==> config.mk <==
export PLATFORM = asap7
export DESIGN_NAME = branch_target_predictor
export DESIGN_NICKNAME = d
export VERILOG_FILES = /design/src/rtl/branch_target_predictor_pkg.sv /design/src/rtl/branch_target_predictor_sat_counter.sv /design/src/rtl/branch_target_predictor.sv
export SDC_FILE = /design/constraint.sdc
export NUM_CORES = 1
export LEC_CHECK = 0
export ABC_AREA = 1
export BUFFER_PORTS_ARGS = -buffer_cell BUFx2_ASAP7_75t_R
export CAP_MARGIN = 5
export CELL_PAD_IN_SITES_DETAIL_PLACEMENT = 1
export CELL_PAD_IN_SITES_GLOBAL_PLACEMENT = 2
export CORE_ASPECT_RATIO = 1.1
export CORE_MARGIN = 3
export CORE_UTILIZATION = 30
export CORNER = TC
export DETAILED_ROUTE_END_ITERATION = 6
export HOLD_SLACK_MARGIN = 8.0
export PLACE_DENSITY = 0.69
export SLEW_MARGIN = 15
export SYNTH_ARGS = -nofsm -noshare
export SYNTH_HDL_FRONTEND = slang
export SYNTH_SLANG_ARGS = --single-unit
==> constraint.sdc <==
# times in ps, capacitances in fF
create_clock -name clk -period 680 [get_ports clk]
set_clock_uncertainty 10 [all_clocks]
set_input_delay 34 -clock clk [delete_from_list [all_inputs] [get_ports clk]]
set_output_delay 34 -clock clk [all_outputs]
set_load 5 [all_outputs]
==> src/rtl/branch_target_predictor_pkg.sv <==
// Shared definitions for the branch target predictor.
//   bp_state_t  : table controller states (CLEAR sweep, RUN)
//   weak_nt/t   : weakly-not-taken / weakly-taken counter values for a width
//   sat_update  : saturating +1/-1 of a direction counter of a given width
// Helpers work on 32-bit values; callers cast down to the counter width.
package bp_pkg;

   typedef enum logic {
      CLEAR,
      RUN
   } bp_state_t;

   // MSB 0, remaining bits 1
   function automatic logic [31:0] weak_nt(input int unsigned w);
      return (32'd1 << (w - 1)) - 32'd1;
   endfunction

   // MSB 1, remaining bits 0
   function automatic logic [31:0] weak_t(input int unsigned w);
      return 32'd1 << (w - 1);
   endfunction

   function automatic logic [31:0] sat_update(input logic [31:0] v,
                                              input logic        up,
                                              input int unsigned w);
      logic [31:0] max;
      max = (w >= 32) ? '1 : ((32'd1 << w) - 32'd1);
      if (up)
         return (v == max) ? v : v + 32'd1;
      else
         return (v == '0) ? v : v - 32'd1;
   endfunction

endpackage

==> src/rtl/branch_target_predictor_sat_counter.sv <==
// Saturating up/down counter.
//   clk   : clock
//   clear : synchronous clear to zero (highest priority)
//   inc   : count up, holds at all-ones
//   dec   : count down, holds at zero (inc and dec together hold)
//   count : current value
module sat_counter #(
   parameter int unsigned W = 16
) (
   input  logic         clk,
   input  logic         clear,
   input  logic         inc,
   input  logic         dec,
   output logic [W-1:0] count
);

   always_ff @(posedge clk) begin
      if (clear)
         count <= '0;
      else if (inc && !dec && (count != '1))
         count <= count + 1'b1;
      else if (dec && !inc && (count != '0))
         count <= count - 1'b1;
   end

endmodule

==> src/rtl/branch_target_predictor.sv <==
// Fetch-stage branch predictor: direct-mapped table of tagged entries, each
// with a saturating direction counter and a branch target.
//   clk, rst          : clock, synchronous active-high reset
//   ready             : table initialised (low during the clear sweep)
//   lk_pc             : fetch PC looked up combinationally
//   lk_hit/lk_taken   : valid matching entry / predicted taken
//   lk_next_pc        : predicted next fetch PC
//   upd_*             : resolved conditional branch fed back from decode
//   redirect(_pc)     : mispredict flush and corrected PC
//   branch_cnt        : resolved branches since reset (saturating)
//   mispred_cnt       : mispredicts since reset (saturating)
module branch_target_predictor
   import bp_pkg::*;
#(
   parameter int unsigned PC_W  = 8,
   parameter int unsigned IDX_W = 4,
   parameter int unsigned CTR_W = 2,
   parameter int unsigned CNT_W = 16
) (
   input  logic             clk,
   input  logic             rst,
   output logic             ready,
   input  logic [PC_W-1:0]  lk_pc,
   output logic             lk_hit,
   output logic             lk_taken,
   output logic [PC_W-1:0]  lk_next_pc,
   input  logic             upd_valid,
   input  logic [PC_W-1:0]  upd_pc,
   input  logic             upd_taken,
   input  logic [PC_W-1:0]  upd_target,
   input  logic             upd_pred_taken,
   input  logic [PC_W-1:0]  upd_pred_target,
   output logic             redirect,
   output logic [PC_W-1:0]  redirect_pc,
   output logic [CNT_W-1:0] branch_cnt,
   output logic [CNT_W-1:0] mispred_cnt
);

   localparam int unsigned DEPTH = 1 << IDX_W;
   localparam int unsigned TAG_W = PC_W - IDX_W;
   localparam logic [CTR_W-1:0] CTR_WNT = CTR_W'(weak_nt(CTR_W));
   localparam logic [CTR_W-1:0] CTR_WT  = CTR_W'(weak_t(CTR_W));

   bp_state_t        state, state_nxt;
   logic [IDX_W-1:0] ptr, ptr_nxt;

   logic             tbl_valid  [DEPTH];
   logic [TAG_W-1:0] tbl_tag    [DEPTH];
   logic [CTR_W-1:0] tbl_ctr    [DEPTH];
   logic [PC_W-1:0]  tbl_target [DEPTH];

   // ---------------- controller ----------------
   always_ff @(posedge clk) begin
      if (rst) begin
         state <= CLEAR;
         ptr   <= '0;
      end else begin
         state <= state_nxt;
         ptr   <= ptr_nxt;
      end
   end

   always_comb begin
      state_nxt = state;
      ptr_nxt   = ptr;
      case (state)
         CLEAR: begin
            ptr_nxt = ptr + 1'b1;
            if (ptr == '1)
               state_nxt = RUN;
         end
         RUN: ;
         default: state_nxt = CLEAR;
      endcase
   end

   assign ready = (state == RUN);

   // ---------------- lookup port ----------------
   logic [IDX_W-1:0] lk_idx;
   logic [TAG_W-1:0] lk_tag;
   assign lk_idx = lk_pc[IDX_W-1:0];
   assign lk_tag = lk_pc[PC_W-1:IDX_W];

   assign lk_hit     = ready && tbl_valid[lk_idx] && (tbl_tag[lk_idx] == lk_tag);
   assign lk_taken   = lk_hit && tbl_ctr[lk_idx][CTR_W-1];
   assign lk_next_pc = lk_taken ? tbl_target[lk_idx] : lk_pc + 1'b1;

   // ---------------- training / sweep write port ----------------
   logic [IDX_W-1:0] up_idx;
   logic [TAG_W-1:0] up_tag;
   logic             up_hit;
   assign up_idx = upd_pc[IDX_W-1:0];
   assign up_tag = upd_pc[PC_W-1:IDX_W];
   assign up_hit = tbl_valid[up_idx] && (tbl_tag[up_idx] == up_tag);

   logic             we;
   logic [IDX_W-1:0] w_idx;
   logic             w_valid;
   logic [TAG_W-1:0] w_tag;
   logic [CTR_W-1:0] w_ctr;
   logic [PC_W-1:0]  w_target;

   // Writes are suppressed in the rst cycle; the sweep that follows
   // rebuilds every entry anyway.
   always_comb begin
      we       = 1'b0;
      w_idx    = ptr;
      w_valid  = 1'b0;
      w_tag    = '0;
      w_ctr    = CTR_WNT;
      w_target = '0;
      if (!rst) begin
         if (state == CLEAR) begin
            we = 1'b1;
         end else if (upd_valid) begin
            we      = 1'b1;
            w_idx   = up_idx;
            w_valid = 1'b1;
            w_tag   = up_tag;
            if (up_hit) begin
               w_ctr    = CTR_W'(sat_update(32'(tbl_ctr[up_idx]), upd_taken, CTR_W));
               w_target = upd_taken ? upd_target : tbl_target[up_idx];
            end else begin
               w_ctr    = upd_taken ? CTR_WT : CTR_WNT;
               w_target = upd_target;
            end
         end
      end
   end

   always_ff @(posedge clk) begin
      if (we) begin
         tbl_valid[w_idx]  <= w_valid;
         tbl_tag[w_idx]    <= w_tag;
         tbl_ctr[w_idx]    <= w_ctr;
         tbl_target[w_idx] <= w_target;
      end
   end

   // ---------------- redirect ----------------
   assign redirect = ready && upd_valid &&
                     ((upd_pred_taken != upd_taken) ||
                      (upd_taken && upd_pred_taken && (upd_pred_target != upd_target)));
   assign redirect_pc = upd_taken ? upd_target : upd_pc + 1'b1;

   // ---------------- performance counters ----------------
   sat_counter #(.W(CNT_W)) u_branch_cnt (
      .clk   (clk),
      .clear (rst),
      .inc   (ready && upd_valid),
      .dec   (1'b0),
      .count (branch_cnt)
   );

   sat_counter #(.W(CNT_W)) u_mispred_cnt (
      .clk   (clk),
      .clear (rst),
      .inc   (redirect),
      .dec   (1'b0),
      .count (mispred_cnt)
   );

endmodule

Word-level counts from Yosys, hierarchy flattened
Memory sizes are Yosys's and may differ from the RTL's.
Cells that the tools add are included.
{"block": "op_classes", "add_sub_neg": 7, "eq_ne": 8, "n_mux": 30, "reduce_logical": 12}
{"op": "8-bit 2-to-1 mux", "count": 7}
{"op": "16-bit by 1-bit adder with 16-bit output, second input constant", "count": 2}
{"op": "16-bit != test, second input constant", "count": 2}
{"op": "4-bit 2-to-1 mux", "count": 6}
{"op": "8-bit by 1-bit adder with 8-bit output, second input constant", "count": 2}
{"op": "2-bit 2-to-1 mux", "count": 8}
{"op": "1-bit logical AND", "count": 10}
{"op": "1-bit 2-to-1 mux", "count": 9}
{"op": "4-bit equality test", "count": 2}
{"op": "8-bit != test", "count": 1}
{"op": "4-bit by 1-bit adder with 4-bit output, second input constant", "count": 1}
{"op": "4-bit equality test, second input constant", "count": 1}
{"op": "2-bit by 1-bit adder with 2-bit output, second input constant", "count": 1}
{"op": "2-bit equality test, second input constant", "count": 1}
{"op": "2-bit logical NOT", "count": 1}
{"op": "2-bit by 1-bit subtractor with 2-bit output, second input constant", "count": 1}
{"op": "1-bit logical OR", "count": 1}
{"op": "1-bit != test", "count": 1}
{"block": "totals", "ff_bits": 37, "mem_bits_rw": 240, "inputBits": 37, "output_inout_bits": 52, "word_cells": 65, "mem_count": 4}
{"memory": "tbl_target", "depth": 16, "width": 8, "read_ports": 2, "rd_clocked_by_memory_dff": 0, "wr": 1, "line": "branch_target_predictor.sv:50", "text": "logic [PC_W-1:0] tbl_target [DEPTH];"}
{"memory": "tbl_tag", "depth": 16, "width": 4, "read_ports": 2, "rd_clocked_by_memory_dff": 0, "wr": 1, "line": "branch_target_predictor.sv:48", "text": "logic [TAG_W-1:0] tbl_tag [DEPTH];"}
{"memory": "tbl_ctr", "depth": 16, "width": 2, "read_ports": 2, "rd_clocked_by_memory_dff": 0, "wr": 1, "line": "branch_target_predictor.sv:49", "text": "logic [CTR_W-1:0] tbl_ctr [DEPTH];"}
{"memory": "tbl_valid", "depth": 16, "width": 1, "read_ports": 2, "rd_clocked_by_memory_dff": 0, "wr": 1, "line": "branch_target_predictor.sv:47", "text": "logic tbl_valid [DEPTH];"}

Depth between registers and ports, before layout
Gate-level depths: netlist of the first run.
An unclocked memory read counts as a cell.
{"block": "logic_depth", "depth_word": 8, "mapped_depth": 18, "depth_no_buf": 14}

Modules after synthesis
A second synthesis of the first run with hierarchy kept.
{"block": "hier_totals", "hier_cells": 2451, "hier_area_um2": 290.725}
{"module": "branch_target_predictor", "n_inst": 1, "cells_each": 1985, "area_each_um2": 238.121, "seq_area_each_um2": 71.442}
{"module": "sat_counter at u_branch_cnt", "n_inst": 1, "cells_each": 233, "area_each_um2": 26.463, "seq_area_each_um2": 4.666}
{"module": "sat_counter at u_mispred_cnt", "n_inst": 1, "cells_each": 233, "area_each_um2": 26.142, "seq_area_each_um2": 4.666}

Least setup slack after synthesis of the first run
Ideal clock, no wire load.
{"block": "synth_path", "kind": "input to output", "startpoint": "in lk_pc[1]", "endpoint": "out lk_next_pc[0]", "t_arrival_ps": 353.1, "required_time_ps": 636.0, "setup_slack_ps": 282.9, "path_stages": 13, "path_buffers": 2, "path_cell_list": "BUFx3 -> INVx2 -> NOR2x2 -> BUFx2 -> AOI22x1 -> AOI21x1 -> AOI211x1 -> NOR2x1 -> XOR2x2 -> NOR2x1 -> NAND2x1 -> OAI21x1 -> NAND2x1"}
{"block": "synth_between", "elab_chain_cells": 5, "word_cells_on_any_way": 9, "cone_classes": "eq/ne (1); mux (1); reduce/logical (3); memory (4)"}
{"element": "start: declaration", "line": "branch_target_predictor.sv:23", "text": "input logic [PC_W-1:0] lk_pc,"}
{"element": "memory read 16 x 4 bit or memory read 16 x 1 bit (tied branches)"}
{"element": "4-bit equality test or 1-bit logical AND (tied branches)", "line": "branch_target_predictor.sv:85", "text": "assign lk_hit = ready && tbl_valid[lk_idx] && (tbl_tag[lk_idx] == lk_tag);"}
{"element": "1-bit logical AND", "line": "branch_target_predictor.sv:85"}
{"element": "1-bit logical AND", "line": "branch_target_predictor.sv:86", "text": "assign lk_taken = lk_hit && tbl_ctr[lk_idx][CTR_W-1];"}
{"element": "8-bit 2-to-1 mux *", "line": "branch_target_predictor.sv:87", "text": "assign lk_next_pc = lk_taken ? tbl_target[lk_idx] : lk_pc + 1'b1;"}
{"element": "end: declaration", "line": "branch_target_predictor.sv:26", "text": "output logic [PC_W-1:0] lk_next_pc,"}
Every way passes the cells marked *; elsewhere a longest branch is shown, timed or not.

Worst setup path in the final report of the first run
{"block": "layout_path", "startpoint": "in lk_pc[1]", "endpoint": "out lk_next_pc[1]"}
Same word-level chain as after synthesis.

==> flow_metrics.tcl, run 1 <==
set metrics [dict create \
    synth.distinct_cells 40 \
    syn-cell-area_sq_um 257 \
    cts_setup_buffers 0 \
    grt_use_total 0.0838 \
    vias 20400 \
    cts_max_level 1 \
    numCtsBuffers 19 \
    yosys.area.top_type "DFFHQNx1" \
    postSynthCellCount 2154 \
    status "finished clean" \
    rsz0062_at_grt "no" \
    grt_max_degree 74 \
    via_per_inst 8.30 \
    fin_crit_ps 553 \
    syn2layout_area_growth_pct 5.59 \
    crit_required_ps 636 \
    antenna_cells 0 \
    leakage_nw 235 \
    synth_warnings 1 \
    ys_ff_latch 277 \
    top_layer "M5" \
    min_period_over_period 0.813 \
    synth_flop_cell "DFFHQNx1" \
    worstSetupEndpointType "primary output" \
    place_congestion 0.571 \
    maxSlewHeadroom 0.264 \
    wl_m3_microns 4550 \
    ir_worst_vdd_uv 2130 \
    firstDrtPassIters 4 \
    drt_iter0_drc 263 \
    grt_pass1_vias 18200 \
    place_hpwl_microns 5840 \
    ant_nets 0 \
    synth_area_leaders "DFFHQNx1 31%, AOI21x1 13%, AO21x1 8.9%" \
    num_rows 112 \
    cts_tree "done" \
    wl_per_cell_microns 3.66 \
    cts_root_buf "BUFx8" \
    gr-total-overflow 0 \
    clk_path_buf_depth 3 \
    num-nets-final 2203 \
    powerDensity_nw_per_um2 4870 \
    holdWs_ps 14.8 \
    drc 0 \
    io_pins 89 \
    fmax_ghz 1.81 \
    yosysTopAreaCellShare 0.314 \
    layout_common_cells "277 x AOI21x1, 277 x DFFHQNx1, 260 x AO21x1, 224 x INVx1, 201 x AND2x2" \
    cp_max_fo 19 \
    hp-class "in2reg" \
    wl_m2_microns 3520 \
    routed_wl_microns 9020 \
    core_area_sq_um 843 \
    dieArea_sq_um 1240 \
    setup_viol 0 \
    path_clk_slew_ps 16 \
    drv_cap 0 \
    worstHoldPathCells 4 \
    worstSetupStartpointType "input pin" \
    rr_worst_depth 9 \
    grt_pass1_wl_microns 12500 \
    dieHeight_microns 36.7 \
    worstSetupPathType "in2out" \
    io_buffer_count 88 \
    clock_latency_ps 94 \
    drive_gt1_frac 0.234 \
    setup_ws_ps 127 \
    slew_viol_final 0 \
    yosysSeqAreaShare 0.314 \
    cts.sinks 277 \
    pre_cts_slack_ps 83.8 \
    initial_core_util 0.305 \
    tns_ps 0 \
    hold_viol 0 \
    worstMarginPinSlew_ps 235 \
    syn_nets 2191 \
    die_w_microns 33.9 \
    async_flop_share 0 \
    dr_wl_m4_microns 707 \
    avgSynthCellArea_sq_um 0.119 \
    worstPathArrival_ps 509 \
]
==> worst max-delay path, stage by stage <==
cell	delay [ps]
BUFx2	20
INVx2	45
NOR2x2	57
INVx1	20
BUFx3	43
OAI21x1	16
OR3x1	34
AOI21x1	16
NOR2x1	22
XOR2x2	38
NOR2x1	12
NAND2x1	55
OAI21x1	22
NAND2x1	18
BUFx2	30
==> Yosys cell counts (13+ instances only) <==
library cell  instances
NOR2x1              118
BUFx3                27
NAND2x1             132
AO221x1              15
INVx1               227
BUFx6f               13
OA211x2              15
OR3x1                50
AO21x1              260
OA21x2               71
DFFHQNx1            277
AOI21x1             277
XOR2x2               19
OAI21x1             173
AOI22x1              14
AND3x1               72
NAND3x1              15
AND2x2              201
BUFx2               107
==> path summary, 6_finish.rpt <==
check / startpoint / end / slack [ps]
max: lk_pc[1] / lk_next_pc[1] / 127
min reg2reg: tbl_tag[5][3] / tbl_tag[5][3] / 42
min: upd_pc[6] / tbl_tag[14][2] / 15
max reg2reg: ready / tbl_target[0][5] / 132
==> flip-flops by register name, summed over array words and instances, names as in the netlist <==
name and count:
tbl_target 128, ready 1, u_branch_cnt.count 16, u_mispred_cnt.count 16, tbl_ctr 32, tbl_valid 16
tbl_tag 64, ptr 4
==> metal layers <==
layer / vias to the layer above / GRT usage
M7: - / 0
M6: 0 / 0
M5: 0 / 0.0150
M4: 124 / 0.0188
M3: 1057 / 0.181
M2: 12000 / 0.187
M1: 7222 / -
==> report_power, final <==
| part | leakage (nW) | total [mW] | internal (mW) | switching [mW] |
|---|---|---|---|---|
| logic | 161 | 0.287 | 0.130 | 0.157 |
| clock network | 12.3 | 0.429 | 0.237 | 0.192 |
| registers | 61.0 | 0.604 | 0.562 | 0.0421 |
| total | 235 | 1.32 | 0.929 | 0.391 |
==> cell families after synthesis <==
| logic type | after synthesis | synth area share |
|---|---|---|
| and+or+nand+nor | 618 | 0.221 |
| DFF | 277 | 0.314 |
| AOI/OAI and AO/OA | 849 | 0.358 |
| buffers and inverters | 387 | 0.0923 |
| xor gates and xnor gates | 23 | 0.0144 |
==> repair_timing <==
item / in CTS / in global routing
hold buffers: 14 / 0
gates resized for setup: 0 / 0
hold endpoints to repair: 45 / 0
endpoints found under the setup margin: 0 / 0
==> per-stage QoR <==
| step | total power, mW | utilization | std cells | cell area [sq um] |
|---|---|---|---|---|
| global placement | 0.901 | 0.311 | 2412 | 262 |
| detailed placement | 0.905 | 0.311 | 2412 | 262 |
| finish | 1.32 | 0.322 | 2460 | 271 |
| floorplan | 0.858 | - | 2154 | 257 |
| global route | 1.35 | 0.322 | 2460 | 271 |
| CTS | 1.32 | 0.322 | 2460 | 271 |
==> area by class of cell <==
| class | count | area, sq um |
|---|---|---|
| Timing Repair Buffer | 147 | 11.6 |
| Multi-Input combinational cell | 1490 | 152 |
| Inverter | 231 | 10.2 |
| Sequential cell | 277 | 80.8 |
| Tap cell | 281 | 8.19 |
| Clock inverter | 4 | 0.394 |
| Fill cell | 4708 | 571 |
| Clock buffer | 30 | 7.65 |
Power figures use the tool's default switching activity.
==> run 2: changes to the inputs <==
--- a/config.mk
+++ b/config.mk
@@ -16,7 +16,7 @@
 export CORNER = TC
 export DETAILED_ROUTE_END_ITERATION = 6
 export HOLD_SLACK_MARGIN = 8.0
-export PLACE_DENSITY = 0.69
+export PLACE_DENSITY = 0.72
 export SLEW_MARGIN = 15
 export SYNTH_ARGS = -nofsm -noshare
 export SYNTH_HDL_FRONTEND = slang
==> constraint.sdc (replaced) <==
# times in ps, capacitances in fF
create_clock -name clk -period 460 [get_ports clk]
set_clock_uncertainty 10 [all_clocks]
set_input_delay 23 -clock clk [delete_from_list [all_inputs] [get_ports clk]]
set_output_delay 23 -clock clk [all_outputs]
set_load 5 [all_outputs]
==> run 2 against run 1 <==
Register-to-register slack got worse by 110 ps. Clock power increased by 37%. Clock-buffer cell count decreased by 3. Global-route usage decreased by 0.21 points. Power increased by 45%. Critical path depth decreased by 3. Sequential power increased by 47%. Combinational power increased by 54%. Non-clock buffer count increased by 67. Flip-flop and latch count unchanged. Core utilization increased by 0.89 points. Final cell count increased by 2.7%. Critical path type is now reg2out. Largest cell class unchanged. Largest power group unchanged.
==> flow_metrics.tcl, run 2 (synthesis gave the netlist of run 1 again) <==
set metrics [dict create \
    rr_worst_depth 10 \
    ir_worst_vdd_uv 2600 \
    layout_common_cells "277 x AOI21x1, 277 x DFFHQNx1, 260 x AO21x1, 222 x INVx1, 201 x AND2x2" \
    path_clk_slew_ps 18 \
    fill_cells 4773 \
    holdWs_ps 9.40 \
    worstMarginPinSlew_ps 200 \
    cts_max_level 1 \
    gr-total-overflow 0 \
    grt_max_degree 60 \
    clock_latency_ps 93 \
    initial_core_util 0.305 \
    io_pins 89 \
    maxSlewHeadroom 0.376 \
    num_rows 112 \
    worstPathArrival_ps 425 \
    status "finished clean" \
    rsz0062_at_grt "yes" \
    numCtsBuffers 18 \
    worstHoldPathCells 5 \
    fmax_ghz 2.19 \
    fin_crit_ps 457 \
    cpPeakStageDelay_ps 58 \
    largest_reg_flops 128 \
    wl_m2_microns 3360 \
    syn2layout_area_growth_pct 8.49 \
    wl_m3_microns 4490 \
    io_buffer_count 88 \
    worstSetupEndpointType "primary output" \
    slowest_stage "DFFHQNx1" \
    cts_tree "done" \
    worstSetupPathType "reg2out" \
    cts.sinks 277 \
    drive_gt1_frac 0.259 \
    grt_pass1_wl_microns 12300 \
    largest_registers "tbl_target (128), tbl_tag (64), tbl_ctr (32)" \
    die_w_microns 33.9 \
    multi_input_area_sq_um 153 \
    dr_wl_m4_microns 793 \
    hold_viol 0 \
    r2r_slack_ps 23 \
    grt_pass1_vias 18400 \
    r2r_end "tbl_tag[15][0]" \
    num-nets-final 2271 \
    cp_top_family "simple AND/OR/NAND/NOR gates" \
    dieArea_sq_um 1240 \
    hold_path_end "ptr[2]" \
    antenna_cells 0 \
    seqCellArea_sq_um 80.8 \
    firstDrtPassIters 4 \
    dieHeight_microns 36.7 \
    hp-class "in2reg" \
    cp_max_fo 5 \
    place_congestion 0.575 \
    path_cells "INVx1, OA21x2, OAI21x1, AOI21x1, NOR3x1, NOR2x1, XOR2x2, AND2x2, NAND2x2, OAI21x1, NAND2x1, BUFx3" \
    hold_start "rst" \
    top_register "tbl_target" \
    crit_required_ps 427 \
    powerDensity_nw_per_um2 6870 \
    ant_nets 0 \
    wl_per_cell_microns 3.50 \
    worstSetupStartpointType "register" \
    core_area_sq_um 843 \
    via_per_inst 8.26 \
    drc 0 \
    min_period_over_period 0.995 \
    grt_use_total 0.0817 \
    leakage_nw 249 \
    tns_ps 0 \
    r2r_start "ready" \
    vias 20900 \
    clk_path_buf_depth 3 \
    drv_cap 0 \
    crit_buf_inv 2 \
    cp_common_cell "OAI21x1" \
    slew_viol_final 0 \
    cts_root_buf "BUFx8" \
    place_hpwl_microns 5850 \
    drt_iter0_drc 284 \
    routed_wl_microns 8840 \
    startpoint "tbl_tag[1][0]" \
    setup_viol 0 \
]
==> run 2: cell types whose count changed in the layout (fill, tap and decap cells not counted), sizes merged <==
cell,delta
BUF,+64
NAND2,+1
NOR2,+1
==> run 2: metrics by stage <==
| step | cell area [sq um] | total power, mW | instances | setup slack [ps] | util |
|---|---|---|---|---|---|
| after floorplan | 257 | 1.27 | 2154 | 72.2 | - |
| after global placement | 268 | 1.33 | 2462 | 20.2 | 0.319 |
| after detailed placement | 268 | 1.34 | 2462 | 19.9 | 0.319 |
| after CTS | 279 | 1.92 | 2526 | 1.33 | 0.331 |
| after global routing | 279 | 1.96 | 2526 | -10.7 | 0.331 |
| final | 279 | 1.92 | 2526 | 2.50 | 0.331 |
==> run 2: area by class of cell <==
cell class	count	share of cell area
multi-input cells	1492	0.549
inverters	231	0.0368
clock buffers	27	0.0242
repair buffers	214	0.0697
flip-flops and latches	277	0.290
clock inverters	4	0.00141
well taps	281	0.0294
==> run 2: report_power, final <==
part | switching, mW | total, mW | internal, mW
Combinational | 0.236 | 0.441 | 0.204
Clock | 0.279 | 0.586 | 0.308
Sequential | 0.0595 | 0.890 | 0.830
==> run 2: worst register-to-register path: cells and delay by family (launching register included) <==
kind	cells	stage delay [ps]
compound gates	3	66
buf+inv	3	111
flops	1	75
simple gates	4	160
==> run 2: worst max path at each step <==
stage / to / slack (ps) / cells after the start
3_3_place_gp: tbl_tag[12][2] / 20 / 9
5_1_grt: lk_next_pc[7] / -11 / 13
6_report: lk_next_pc[0] / 3 / 12
4_1_cts: lk_next_pc[1] / 1 / 12
3_5_place_dp: lk_next_pc[2] / 20 / 15
2_1_floorplan: tbl_tag[10][2] / 72 / 13
==> run 2: routing by layer <==
metal,vias up,GRT usage,part of all wire
M6,0,0,0
M3,1192,0.178,0.51
M1,7358,-,-
M7,-,0,0
M5,2,0.0126,0.022
M2,12200,0.184,0.38
M4,131,0.0164,0.090
==> run 2: what timing repair did <==
action | in CTS | in global routing
hold endpoints to repair | 180 | 0
pin swaps | 6 | 10
setup buffers | 8 | 0
gates resized for setup | 10 | 6
endpoints found under the setup margin | 9 | 19
cloned | 2 | 0
hold buffers | 23 | 0
==> run 3: changes to the inputs <==
--- a/config.mk
+++ b/config.mk
@@ -10,13 +10,14 @@
 export CAP_MARGIN = 5
 export CELL_PAD_IN_SITES_DETAIL_PLACEMENT = 1
 export CELL_PAD_IN_SITES_GLOBAL_PLACEMENT = 2
-export CORE_ASPECT_RATIO = 1.1
+export CORE_ASPECT_RATIO = 0.6
 export CORE_MARGIN = 3
 export CORE_UTILIZATION = 30
 export CORNER = TC
 export DETAILED_ROUTE_END_ITERATION = 6
 export HOLD_SLACK_MARGIN = 8.0
 export PLACE_DENSITY = 0.72
+export SKIP_CTS_REPAIR_TIMING = 1
 export SLEW_MARGIN = 15
 export SYNTH_ARGS = -nofsm -noshare
 export SYNTH_HDL_FRONTEND = slang
==> run 3 against run 2 <==
Flip-flop and latch count unchanged. Global-route usage about the same. Maximum frequency decreased by 0.17%. First-iteration DRC count increased by 29%. Register-to-register slack about the same. Final area is essentially flat. Sequential share of layout area hardly changed. Critical path type unchanged.
==> flow_metrics.tcl, run 3 (synthesis gave the netlist of run 1 again) <==
set metrics [dict create \
    status "finished clean" \
    dieArea_sq_um 1260 \
    place_hpwl_microns 6410 \
    grt_use_total 0.0821 \
    min_period_over_period 0.996 \
    slowest_stage "DFFHQNx1" \
    io_pins 89 \
    clock_latency_ps 92 \
    slew_viol_final 0 \
    largest_registers "tbl_target (128), tbl_tag (64), tbl_ctr (32)" \
    vias 21300 \
    setup_viol 0 \
    path_cells "AOI21x1, INVx1, AO21x1, NAND2x1, AOI211x1, NOR2x1, XNOR2x2, NAND2x2, NOR2x2, NAND3x1, NAND2x1, BUFx3" \
    ant_nets 0 \
    ir_worst_vdd_uv 3500 \
    drc 0 \
    drive_gt1_frac 0.267 \
    seqCellArea_sq_um 80.8 \
    worstPathArrival_ps 425 \
    routed_wl_microns 9010 \
    pre_cts_slack_ps 12.5 \
    p_total_mw 1.89 \
    fmax_ghz 2.18 \
    cts.sinks 277 \
    numCtsBuffers 17 \
    cp_max_fo 5 \
    grt_pass1_wl_microns 12500 \
    hp-class "in2reg" \
    syn2layout_area_growth_pct 8.60 \
    wl_m3_microns 3720 \
    worstSetupPathType "reg2out" \
    grt_pass1_vias 18600 \
    firstDrtPassIters 6 \
    maxSlewHeadroom 0.440 \
    setup_ws_ps 1.70 \
    powerDensity_nw_per_um2 6760 \
    cp_common_cell "NAND2x1" \
    gr-total-overflow 0 \
    wl_m2_microns 3870 \
    clk_path_buf_depth 3 \
    multi_input_area_sq_um 153 \
    drv_cap 0 \
    die_w_microns 43.8 \
    leakage_nw 254 \
    antenna_cells 0 \
    crit_required_ps 427 \
    path_clk_slew_ps 19 \
    dieHeight_microns 28.7 \
    dr_wl_m4_microns 1150 \
    cts_max_level 1 \
    core_area_sq_um 846 \
    place_congestion 0.605 \
    num-nets-final 2299 \
    worstSetupEndpointType "primary output" \
    fill_cells 4795 \
    num_rows 83 \
    largest_reg_flops 128 \
    initial_core_util 0.304 \
    io_buffer_count 88 \
    fin_crit_ps 458 \
    hold_viol 0 \
    worstSetupStartpointType "register" \
    drt_iter0_drc 365 \
    layout_common_cells "277 x AOI21x1, 277 x DFFHQNx1, 260 x AO21x1, 223 x INVx1, 200 x AND2x2" \
    via_per_inst 8.58 \
    tns_ps 0 \
    worstMarginPinSlew_ps 179 \
    cpPeakStageDelay_ps 64 \
    wl_per_cell_microns 3.64 \
    rsz0062_at_grt "yes" \
    cts_tree "done" \
    cts_root_buf "BUFx8" \
    postLayoutCoreUtil 0.330 \
    grt_max_degree 53 \
    top_register "tbl_target" \
]
run 3: final cells by class:
class / count / share of cell area
Inverter: 231 / 0.0367
Tap cell: 208 / 0.0217
Timing Repair Buffer: 243 / 0.0803
Clock inverter: 4 / 0.00235
Clock buffer: 23 / 0.0210
Sequential cell: 277 / 0.289
Multi-Input combinational cell: 1492 / 0.548
run 3: final timing paths:
check	slack, ps	end	cells after the start	start
min reg2reg	42	tbl_tag[0][0]	1	tbl_tag[0][0]
max reg2reg	21	tbl_tag[8][3]	11	ready
min	8	u_mispred_cnt.count[3]	5	upd_pred_taken
max	2	lk_next_pc[0]	12	tbl_tag[13][2]
run 3: stage by stage:
step           hold slack (ps)  area (sq um)  std cells
2_1_floorplan             22.2           257       2154
3_3_place_gp              42.0           270       2421
3_5_place_dp              42.1           270       2421
4_1_cts                  -32.9           276       2448
5_1_grt                   8.24           279       2478
6_report                  7.64           279       2478
run 3: critical path, delay by kind of cell (launching register included):
kind / cells / cell delay (ps)
AO/OA/AOI/OAI: 3 / 61
XOR/XNOR: 1 / 45
buffers and inverters: 2 / 36
flip-flops: 1 / 64
AND/OR/NAND/NOR: 6 / 125
run 3: per-layer routing:
| metal | GRT usage | vias to the layer above | part of all wire |
|---|---|---|---|
| M5 | 0.0153 | 10 | 0.029 |
| M4 | 0.0331 | 179 | 0.13 |
| M2 | 0.210 | 12200 | 0.43 |
| M7 | 0 | - | 0.0013 |
| M1 | - | 7412 | - |
| M3 | 0.144 | 1495 | 0.41 |
| M6 | 0 | 6 | 0.00022 |
run 3: where the power goes:
part	internal, mW	switching [mW]	total [mW]
sequential	0.828	0.0614	0.890
combinational	0.208	0.241	0.449
clock	0.271	0.276	0.547
